## config.mk

```make
export PLATFORM = asap7
export DESIGN_NAME = layer_mac_sched
export DESIGN_NICKNAME = d
export VERILOG_FILES = /design/src/rtl/layer_mac_sched_pkg.sv /design/src/rtl/layer_mac_fsm.sv /design/src/rtl/layer_mac_sched.sv
export SDC_FILE = /design/constraint.sdc
export NUM_CORES = 1
export LEC_CHECK = 0
export BUFFER_PORTS_ARGS = -buffer_cell BUFx3_ASAP7_75t_R
export CORE_ASPECT_RATIO = 0.8
export CORE_UTILIZATION = 45
export CORNER = TC
export CTS_CLUSTER_SIZE = 28
export DETAILED_ROUTE_END_ITERATION = 10
export PLACE_DENSITY_LB_ADDON = 0.25
export SLEW_MARGIN = 40
export SYNTH_ARGS = -nofsm -noshare
export SYNTH_HDL_FRONTEND = slang
export SYNTH_SLANG_ARGS = --single-unit
```

## constraint.sdc

```tcl
# times in ps, capacitances in fF
create_clock -name clk -period 280 [get_ports clk]
set_input_delay 28 -clock clk [delete_from_list [all_inputs] [get_ports clk]]
set_output_delay 28 -clock clk [all_outputs]
set_load 10 [all_outputs]
```

## src/rtl/layer_mac_sched_pkg.sv

```systemverilog
// Shared constants and helpers for the time-multiplexed fully-connected layer sequencer.
package layer_mac_sched_pkg;

    localparam logic [31:0] FP_ZERO = 32'h0000_0000;
    localparam logic [31:0] FP_ONE  = 32'h3F80_0000;

    localparam logic [0:0] ST_IDLE = 1'b0;
    localparam logic [0:0] ST_RUN  = 1'b1;

    // Sign-bit ReLU: -0.0 and negative NaN/Inf also clamp to +0.0.
    function automatic logic [31:0] relu_f32(input logic [31:0] v);
        logic [31:0] r;
        if (v[31]) begin
            r = FP_ZERO;
        end else begin
            r = v;
        end
        return r;
    endfunction

endpackage

```

## src/rtl/layer_mac_fsm.sv

```systemverilog
// Sequencer for layer_mac_sched: pass state, neuron/cycle counters, memory addresses
// and per-cycle phase strobes for the shared multiplier/adder datapath.
module layer_mac_fsm
    import layer_mac_sched_pkg::*;
#(
    parameter int N_IN  = 10,
    parameter int N_OUT = 10,
    parameter int AW    = 8,
    parameter int IW    = 4
) (
    input  logic          clk,
    input  logic          rst_n,
    input  logic          start,
    output logic          busy,
    output logic          done,
    output logic [AW-1:0] act_addr,
    output logic [AW-1:0] w_addr,
    output logic [IW-1:0] n_idx,
    output logic          mul_en,
    output logic          first_en,
    output logic          acc_en,
    output logic          bias_en,
    output logic          emit_en
);

    localparam int P  = N_IN + 3;
    localparam int CW = $clog2(P);

    localparam logic [CW-1:0] C_ONE      = CW'(1);
    localparam logic [CW-1:0] C_FIRST    = CW'(2);
    localparam logic [CW-1:0] C_ACC0     = CW'(3);
    localparam logic [CW-1:0] C_ACT_LAST = CW'(N_IN - 1);
    localparam logic [CW-1:0] C_MUL_LAST = CW'(N_IN);
    localparam logic [CW-1:0] C_BIAS     = CW'(N_IN + 1);
    localparam logic [CW-1:0] C_LAST     = CW'(N_IN + 2);
    localparam logic [IW-1:0] N_LAST     = IW'(N_OUT - 1);

    logic [0:0]    state_q, state_d;
    logic [CW-1:0] c_q, c_d;
    logic [IW-1:0] n_q, n_d;
    logic [AW-1:0] act_addr_q, act_addr_d;
    logic [AW-1:0] w_addr_q, w_addr_d;
    logic          done_q, done_d;
    logic          run_s;

    // Next-state: counters advance every RUN cycle; addresses stop once the bias word is issued.
    always_comb begin
        state_d    = state_q;
        c_d        = c_q;
        n_d        = n_q;
        act_addr_d = act_addr_q;
        w_addr_d   = w_addr_q;
        done_d     = 1'b0;
        case (state_q)
            ST_IDLE: begin
                if (start) begin
                    state_d    = ST_RUN;
                    c_d        = '0;
                    n_d        = '0;
                    act_addr_d = '0;
                    w_addr_d   = '0;
                end else begin
                    state_d = ST_IDLE;
                end
            end
            ST_RUN: begin
                if (c_q == C_LAST) begin
                    c_d        = '0;
                    act_addr_d = '0;
                    if (n_q == N_LAST) begin
                        state_d  = ST_IDLE;
                        n_d      = '0;
                        w_addr_d = '0;
                        done_d   = 1'b1;
                    end else begin
                        n_d      = n_q + IW'(1);
                        w_addr_d = w_addr_q + AW'(1);
                    end
                end else begin
                    c_d = c_q + CW'(1);
                    if (c_q < C_ACT_LAST) begin
                        act_addr_d = act_addr_q + AW'(1);
                    end else begin
                        act_addr_d = act_addr_q;
                    end
                    if (c_q < C_MUL_LAST) begin
                        w_addr_d = w_addr_q + AW'(1);
                    end else begin
                        w_addr_d = w_addr_q;
                    end
                end
            end
            default: begin
                state_d = ST_IDLE;
            end
        endcase
    end

    // Sequencer registers.
    always_ff @(posedge clk or negedge rst_n) begin
        if (!rst_n) begin
            state_q    <= ST_IDLE;
            c_q        <= '0;
            n_q        <= '0;
            act_addr_q <= '0;
            w_addr_q   <= '0;
            done_q     <= 1'b0;
        end else begin
            state_q    <= state_d;
            c_q        <= c_d;
            n_q        <= n_d;
            act_addr_q <= act_addr_d;
            w_addr_q   <= w_addr_d;
            done_q     <= done_d;
        end
    end

    // Phase strobes decoded from the registered cycle counter.
    always_comb begin
        run_s    = (state_q == ST_RUN);
        mul_en   = run_s && (c_q >= C_ONE) && (c_q <= C_MUL_LAST);
        first_en = run_s && (c_q == C_FIRST);
        acc_en   = run_s && (c_q >= C_ACC0) && (c_q <= C_BIAS);
        bias_en  = run_s && (c_q == C_BIAS);
        emit_en  = run_s && (c_q == C_LAST);
    end

    assign busy     = (state_q == ST_RUN);
    assign done     = done_q;
    assign act_addr = act_addr_q;
    assign w_addr   = w_addr_q;
    assign n_idx    = n_q;

endmodule

```

## src/rtl/layer_mac_sched.sv

```systemverilog
// One fully-connected ReLU layer computed with a single shared float_mult and float_adder;
// the parent provides both units and the activation/weight memories.
module layer_mac_sched
    import layer_mac_sched_pkg::*;
#(
    parameter int N_IN  = 10,
    parameter int N_OUT = 10,
    parameter int AW    = 8,
    parameter int IW    = 4
) (
    input  logic          clk,
    input  logic          rst_n,
    input  logic          start,
    output logic          busy,
    output logic          done,
    output logic [AW-1:0] act_addr,
    input  logic [31:0]   act_data,
    output logic [AW-1:0] w_addr,
    input  logic [31:0]   w_data,
    output logic [31:0]   mul_x,
    output logic [31:0]   mul_y,
    input  logic [31:0]   mul_z,
    output logic [31:0]   add_a,
    output logic [31:0]   add_b,
    input  logic [31:0]   add_out,
    output logic          out_valid,
    output logic [IW-1:0] out_idx,
    output logic [31:0]   out_data
);

    logic          mul_en_s, first_en_s, acc_en_s, bias_en_s, emit_en_s;
    logic [IW-1:0] n_idx_s;

    logic [31:0]   prod_q, prod_d;
    logic [31:0]   acc_q, acc_d;
    logic [31:0]   bias_q, bias_d;
    logic          out_valid_q, out_valid_d;
    logic [IW-1:0] out_idx_q, out_idx_d;
    logic [31:0]   out_data_q, out_data_d;

    layer_mac_fsm #(
        .N_IN  (N_IN),
        .N_OUT (N_OUT),
        .AW    (AW),
        .IW    (IW)
    ) u_fsm (
        .clk      (clk),
        .rst_n    (rst_n),
        .start    (start),
        .busy     (busy),
        .done     (done),
        .act_addr (act_addr),
        .w_addr   (w_addr),
        .n_idx    (n_idx_s),
        .mul_en   (mul_en_s),
        .first_en (first_en_s),
        .acc_en   (acc_en_s),
        .bias_en  (bias_en_s),
        .emit_en  (emit_en_s)
    );

    // Operand muxes: multiplier idles at +0.0 so its inputs are never X outside product cycles.
    always_comb begin
        if (mul_en_s) begin
            mul_x = act_data;
            mul_y = w_data;
        end else begin
            mul_x = FP_ZERO;
            mul_y = FP_ZERO;
        end
        add_a = acc_q;
        if (emit_en_s) begin
            add_b = bias_q;
        end else begin
            add_b = prod_q;
        end
    end

    // Datapath next-state; the first product loads the accumulator directly.
    always_comb begin
        prod_d      = prod_q;
        acc_d       = acc_q;
        bias_d      = bias_q;
        out_valid_d = emit_en_s;
        out_idx_d   = out_idx_q;
        out_data_d  = out_data_q;
        if (mul_en_s) begin
            prod_d = mul_z;
        end else begin
            prod_d = prod_q;
        end
        if (first_en_s) begin
            acc_d = prod_q;
        end else if (acc_en_s) begin
            acc_d = add_out;
        end else begin
            acc_d = acc_q;
        end
        if (bias_en_s) begin
            bias_d = w_data;
        end else begin
            bias_d = bias_q;
        end
        if (emit_en_s) begin
            out_data_d = relu_f32(add_out);
            out_idx_d  = n_idx_s;
        end else begin
            out_data_d = out_data_q;
            out_idx_d  = out_idx_q;
        end
    end

    // Datapath and output registers.
    always_ff @(posedge clk or negedge rst_n) begin
        if (!rst_n) begin
            prod_q      <= FP_ZERO;
            acc_q       <= FP_ZERO;
            bias_q      <= FP_ZERO;
            out_valid_q <= 1'b0;
            out_idx_q   <= '0;
            out_data_q  <= FP_ZERO;
        end else begin
            prod_q      <= prod_d;
            acc_q       <= acc_d;
            bias_q      <= bias_d;
            out_valid_q <= out_valid_d;
            out_idx_q   <= out_idx_d;
            out_data_q  <= out_data_d;
        end
    end

    assign out_valid = out_valid_q;
    assign out_idx   = out_idx_q;
    assign out_data  = out_data_q;

endmodule

```

==> metrics.txt, run 1 <==
max incr delay on CP 68 ps; Initial Util 0.461; Detail Route Antenna Nets 0; sequential cell area 59.9 um2; worst endpoint required time 252 ps; CTS tree done; Die H 16.6 um; clk_skew 6.18 ps; io pins 314; Avg Synthesized Cell Area 0.138 um2; Ys Warns 1; IO Port Bufs 312; WS Path Type reg -> out; failing checks negative setup slack; remaining global-route overflow 0; Least-Margin Pin Slew 67.9 ps; PnR worst setup slack -96.1 ps; RSZ-0062 raised after global routing yes; hold crit path type in -> reg; Placed Area 159 um2; multi-input logic area 52.7 um2; Seq/Total Area, Yosys 0.499; maximum clock path buffer count 2; FF+latch count, synth 158; vias per cell 6.60; # rows 53; Netlist Area Pre-Place 120 um2; final hold viol count 0; Crit. End Element output port; nets 1,803; Final Non-Filler Cells 1,791; n_diodes 0; Worst slew margin 0.788; 1st-iter DRT viols 193; worst skew pair latency 86 ps; Tmin final 376 ps; Final period util 1.34; final setup vio count 222; crit-path leading delay family buffers and inverters; die area 336 um2; Filler cells 1,042; GRT Total Usage 0.138; total routed wirelength 4410 um; Placer Congestion 0.620; CP Max Fanout 18; Core Region 260 um2; Max Fclk 2660 MHz; placed cell count 1,445; CP bufs+invs 4; most frequent cells in the layout BUFx3 (265), BUFx2 (261), DFFASRHQNx1 (158), TIEHIx1 (158), INVx1 (128); Post-Syn Instances 871; post-layout power 6.75 mW; post-DP HPWL 2520 um; CTS buffer count 17; pwr dens 32,700 mW/mm2; post-route cell area 206 um2; slowest CP cell DFFASRHQNx1; crit path DAT 348 ps; DRC 0; Hold Crit Start w_data[4]; async set-reset flop share out of synthesis 1.00; Max Cap Viol 0; DR pass1 iterations 4; root buf cell BUFx4; leading cell type in the layout, fill and taps excluded BUFx3; Die Wd 20.3 um; Leakage 189 nW; Layout area overhead 72.1%; status finished, violations left; crit path from u_fsm.c_q[2]; Most common cell on crit path BUFx6f; Place WS -14.2 ps; via count of the first global-routing pass 10.9k; first-pass GRT wire length 5880 um; Max Slew Vio Count 0; CP Launch Type flip-flop; layout cell share with drive strength beyond 1 0.544; largest net degree at the start of global routing 37; synth unique cells 30; CTS clk-pin slew, worst paths 17 ps; maximum VDD drop 9020 uV; htree depth 4; drt wl/cell 2.46 um; Hold WS 5.26 ps; CP cell instances BUFx3 -> OR4x1 -> INVx2 -> BUFx6f -> AND2x2 -> AOI21x1 -> BUFx6f; total number of vias 11.8k; Synth Flop Type DFFASRHQNx1; TritonCTS Sinks 158; FF-to-FF Start u_fsm.c_q[2]
-- routing by layer --
metal | vias up | track usage | routed length [um]
M7 | - | 0 | 0
M6 | 0 | 0 | 0
M5 | 0 | 0.0394 | 167
M4 | 179 | 0.0672 | 676
M3 | 1154 | 0.268 | 2140
M2 | 6270 | 0.307 | 1420
M1 | 4226 | - | -
-- cell families (layout without fill, tap and decap cells) --
family	count (synthesis)	after routing	share of synthesized area
buffers and inverters	190	847	0.0909
AOI/OAI and AO/OA	199	199	0.168
DFF	158	158	0.499
other	2	159	0.000729
xor gates and xnor gates	6	6	0.00802
and+or+nand+nor	316	316	0.233
-- cell usage after synthesis, types with 3 or more instances --
| cell type | number | area [um2] |
|---|---|---|
| DFFASRHQNx1 | 158 | 59.9 |
| AND4x1 | 3 | 0.306 |
| BUFx6f | 7 | 1.02 |
| BUFx3 | 19 | 1.66 |
| OR2x2 | 3 | 0.262 |
| OR3x1 | 8 | 0.700 |
| OA211x2 | 34 | 3.97 |
| AO21x1 | 94 | 8.22 |
| OA21x2 | 10 | 1.02 |
| NAND2x1 | 44 | 3.85 |
| NOR2x1 | 68 | 5.95 |
| AND2x2 | 105 | 9.19 |
| INVx1 | 130 | 5.69 |
| BUFx2 | 30 | 2.19 |
| AO21x2 | 15 | 1.53 |
| OR4x1 | 5 | 0.510 |
| AOI21x1 | 32 | 3.73 |
| AND3x1 | 76 | 6.65 |
| XNOR2x2 | 6 | 0.962 |
| OAI21x1 | 9 | 1.05 |
-- registers in the layout, summed over array words and instances, names as in the netlist --
| name | count |
|---|---|
| u_fsm.n_idx | 4 |
| u_fsm.act_addr | 8 |
| out_valid | 1 |
| add_a | 32 |
| bias_q | 32 |
| out_data | 31 |
| u_fsm.busy | 1 |
| out_idx | 4 |
| u_fsm.done | 1 |
| u_fsm.c_q | 4 |
| u_fsm.w_addr | 8 |
| prod_q | 32 |
-- area by class of cell --
| type | count | area share |
|---|---|---|
| Timing Repair Buffer | 683 | 0.348 |
| Sequential cell | 158 | 0.290 |
| Multi-Input combinational cell | 521 | 0.255 |
| Tie cell | 159 | 0.0337 |
| Inverter | 132 | 0.0286 |
| Clock buffer | 18 | 0.0173 |
| Tap cell | 106 | 0.0150 |
| Clock inverter | 14 | 0.0124 |
-- power breakdown --
part	internal, mW	switching [mW]
clock	0.297	0.304
sequential	1.11	0.293
combinational	2.10	2.64
-- what timing repair did --
item                                   in CTS  in global routing
gates resized for setup                   209                171
pin swaps                                  33                 33
setup endpoints to repair                 178                247
cloned                                     11                  9
endpoints found under the hold margin     165                  3
setup buffers                              20                 17
hold buffers                              260                  1
-- tightest hold or removal path: stages --
cell and delay (ps):
BUFx2 16, BUFx3 18, BUFx2 19, AO21x2 23
-- per-stage QoR --
stage	util	setup TNS, ps
finish	0.793	-12413
global route	0.793	-14587
CTS	0.745	-10790
detailed placement	0.609	-1026
global placement	0.609	-745
floorplan	-	-118
-- worst paths after layout --
check	end	slack (ps)	cells past startpoint
max in group asynchronous	out_data[18]	157	7
max reg2reg	add_a[0]	-52	10
max	add_b[30]	-96	7
min reg2reg	out_idx[0]	60	1
min in group asynchronous	bias_q[29]	22	5
min	bias_q[4]	5	4
No activity file was read; power rests on OpenSTA's default activity.
==> run 2: changes to the inputs <==
CORE_ASPECT_RATIO = 1.1   (was 0.8)
==> run 2 against run 1 <==
Compared with the run above: the run still ends with negative setup slack unresolved; sequential power about the same; non-clock buffer count down 1; via count down 2.4%; core utilization down 3.3 points; final area down 3.0%; critical path type unchanged; critical endpoint is now mul_y[15]; highest routed layer is now M6.
==> metrics.txt, run 2 (synthesized netlist as in run 1, its figures left out) <==
Final period util 1.37 (+0.0295); Die H 19.1 um (+15%); CP Launch Type flip-flop; largest net degree at the start of global routing 41 (+11%); Crit. End Element output port; DRC 0 (unchanged); via count of the first global-routing pass 11.1k (+2.4%); htree depth 4 (unchanged); IO Port Bufs 312 (unchanged); remaining global-route overflow 0 (unchanged); Placer Congestion 0.636 (+2.7%); die area 336 um2 (about the same); leading cell type in the layout, fill and taps excluded BUFx3; hold crit path type in -> async; CP Max Fanout 21 (+3); Core Region 264 um2 (+1.2%); final hold viol count 0 (unchanged); Hold WS 3.26 ps (-2.00 ps); Fin Setup TNS -13,562 ps (-1148 ps); post-DP HPWL 2430 um (-3.6%); Final Non-Filler Cells 1,810 (+1.1%); FF-to-FF Start u_fsm.c_q[1]; Detail Route Antenna Nets 0 (unchanged); Leakage 183 nW (-3.1%); drt wl/cell 2.17 um (-12%); RSZ-0062 raised after global routing yes; DR pass1 iterations 4 (unchanged); Crit path depth 6 (-1); WS Path Type reg -> out; vias per cell 6.38 (-3.4%); PnR worst setup slack -104 ps (-8.25 ps); R2R depth 9 (-1); maximum VDD drop 16,700 uV (+85%); most frequent cells in the layout BUFx3 (272), BUFx2 (262), DFFASRHQNx1 (158), TIEHIx1 (158), INVx1 (129); 1st-iter DRT viols 229 (+19%); placed cell count 1,470 (+1.7%); Max Slew Vio Count 0 (unchanged); reg2reg end add_a[19]; nets 1,802 (-0.055%); end of the critical path mul_y[15]; CP bufs+invs 3 (-1); total number of vias 11.5k (-2.4%); root buf cell BUFx4; Least-Margin Pin Slew 137 ps (+69.2 ps); GRT Total Usage 0.137 (-0.00110); Worst slew margin 0.572 (-0.216); Die Wd 17.6 um (-13%); TritonCTS Sinks 158 (unchanged); io pins 314 (unchanged); Most common cell on crit path BUFx6f; final setup vio count 245 (+10%); failing checks negative setup slack; # rows 63 (+19%); Initial Util 0.455 (-0.00561); CTS buffer count 17 (unchanged); status finished, violations left; clk_skew 6.57 ps (+0.386 ps); total routed wirelength 3930 um (-11%); worst skew pair latency 87 ps (about the same); n_diodes 0 (unchanged); worst endpoint required time 252 ps (about the same); crit-path leading delay family buffers and inverters; first-pass GRT wire length 5810 um (-1.2%); Max Fclk 2600 MHz (-2.1%); CTS tree done; Max Cap Viol 0 (unchanged); Final Core Density 0.759 (-0.0331); CTS clk-pin slew, worst paths 16 ps (about the same); CP cell instances BUFx3 -> OA21x2 -> OA211x2 -> BUFx6f -> AND2x2 -> BUFx6f; crit path from u_fsm.c_q[1]; crit path DAT 356 ps (+8 ps); max incr delay on CP 74 ps (+7 ps); Tmin final 384 ps (+8.25 ps); maximum clock path buffer count 2 (unchanged); layout cell share with drive strength beyond 1 0.536 (-0.00799); R2R Setup Slk -58 ps (-6 ps); Layout area overhead 66.9%; slowest CP cell DFFASRHQNx1; pwr dens 31,800 mW/mm2 (-2.9%)
==> run 2: final cells by class <==
cell class                 count  area [um2]
timing repair buffer         682        67.2
inverter                     132        5.85
sequential                   158        59.9
fill                        1076        63.4
tap                          126        3.67
clock inverter                11       0.977
multi-input combinational    521        51.5
clock buffer                  21        4.13
tie                          159        6.95
==> run 2: routing by layer <==
layer  vias up  wire, um  global-route usage
M7           -         0                   0
M2        6152      1220               0.276
M1        4224         -                   -
M4         215       488              0.0572
M3         952      2000               0.289
M6           0         1                   0
M5           2       212              0.0486
==> run 2: where the power goes <==
group	leakage (nW)	internal, mW	total [mW]	switching, mW
registers	26.9	1.11	1.39	0.279
clock network	7.27	0.322	0.598	0.276
logic	149	1.85	4.37	2.52
total	183	3.28	6.36	3.08
==> run 2: how the worst min path moves through the flow <==
stage / cells after the start / slack, ps / end / startpoint
6_report: 4 / 3 / u_fsm.busy / rst_n
5_1_grt: 4 / 0.6 / u_fsm.busy / rst_n
4_1_cts: 4 / 2 / u_fsm.c_q[2] / rst_n
3_5_place_dp: 1 / 49 / out_data[14] / rst_n
3_3_place_gp: 1 / 49 / out_data[15] / rst_n
2_1_floorplan: 0 / 7 / add_a[0] / rst_n
==> run 2: repair_timing <==
item | 4_1_cts | 5_1_grt
gates cloned | 16 | 5
endpoints found under the hold margin | 159 | 0
resized for setup | 253 | 59
pin swaps | 13 | 12
setup buffers | 17 | 13
endpoints found under the setup margin | 198 | 248
hold buffers | 261 | 0
==> run 2: worst min-delay path, cell delays in order <==
cell   delay [ps]
BUFx2          13
BUFx2          15
BUFx4          28
BUFx3          32
==> run 2: per-stage QoR <==
stage	cell area, um2	total power, mW	setup WS [ps]
6_report	200	6.36	-104
5_1_grt	200	6.51	-112
4_1_cts	195	6.18	-96.5
3_5_place_dp	160	5.10	-12.0
3_3_place_gp	160	5.07	-6.47
2_1_floorplan	127	4.20	-3.28
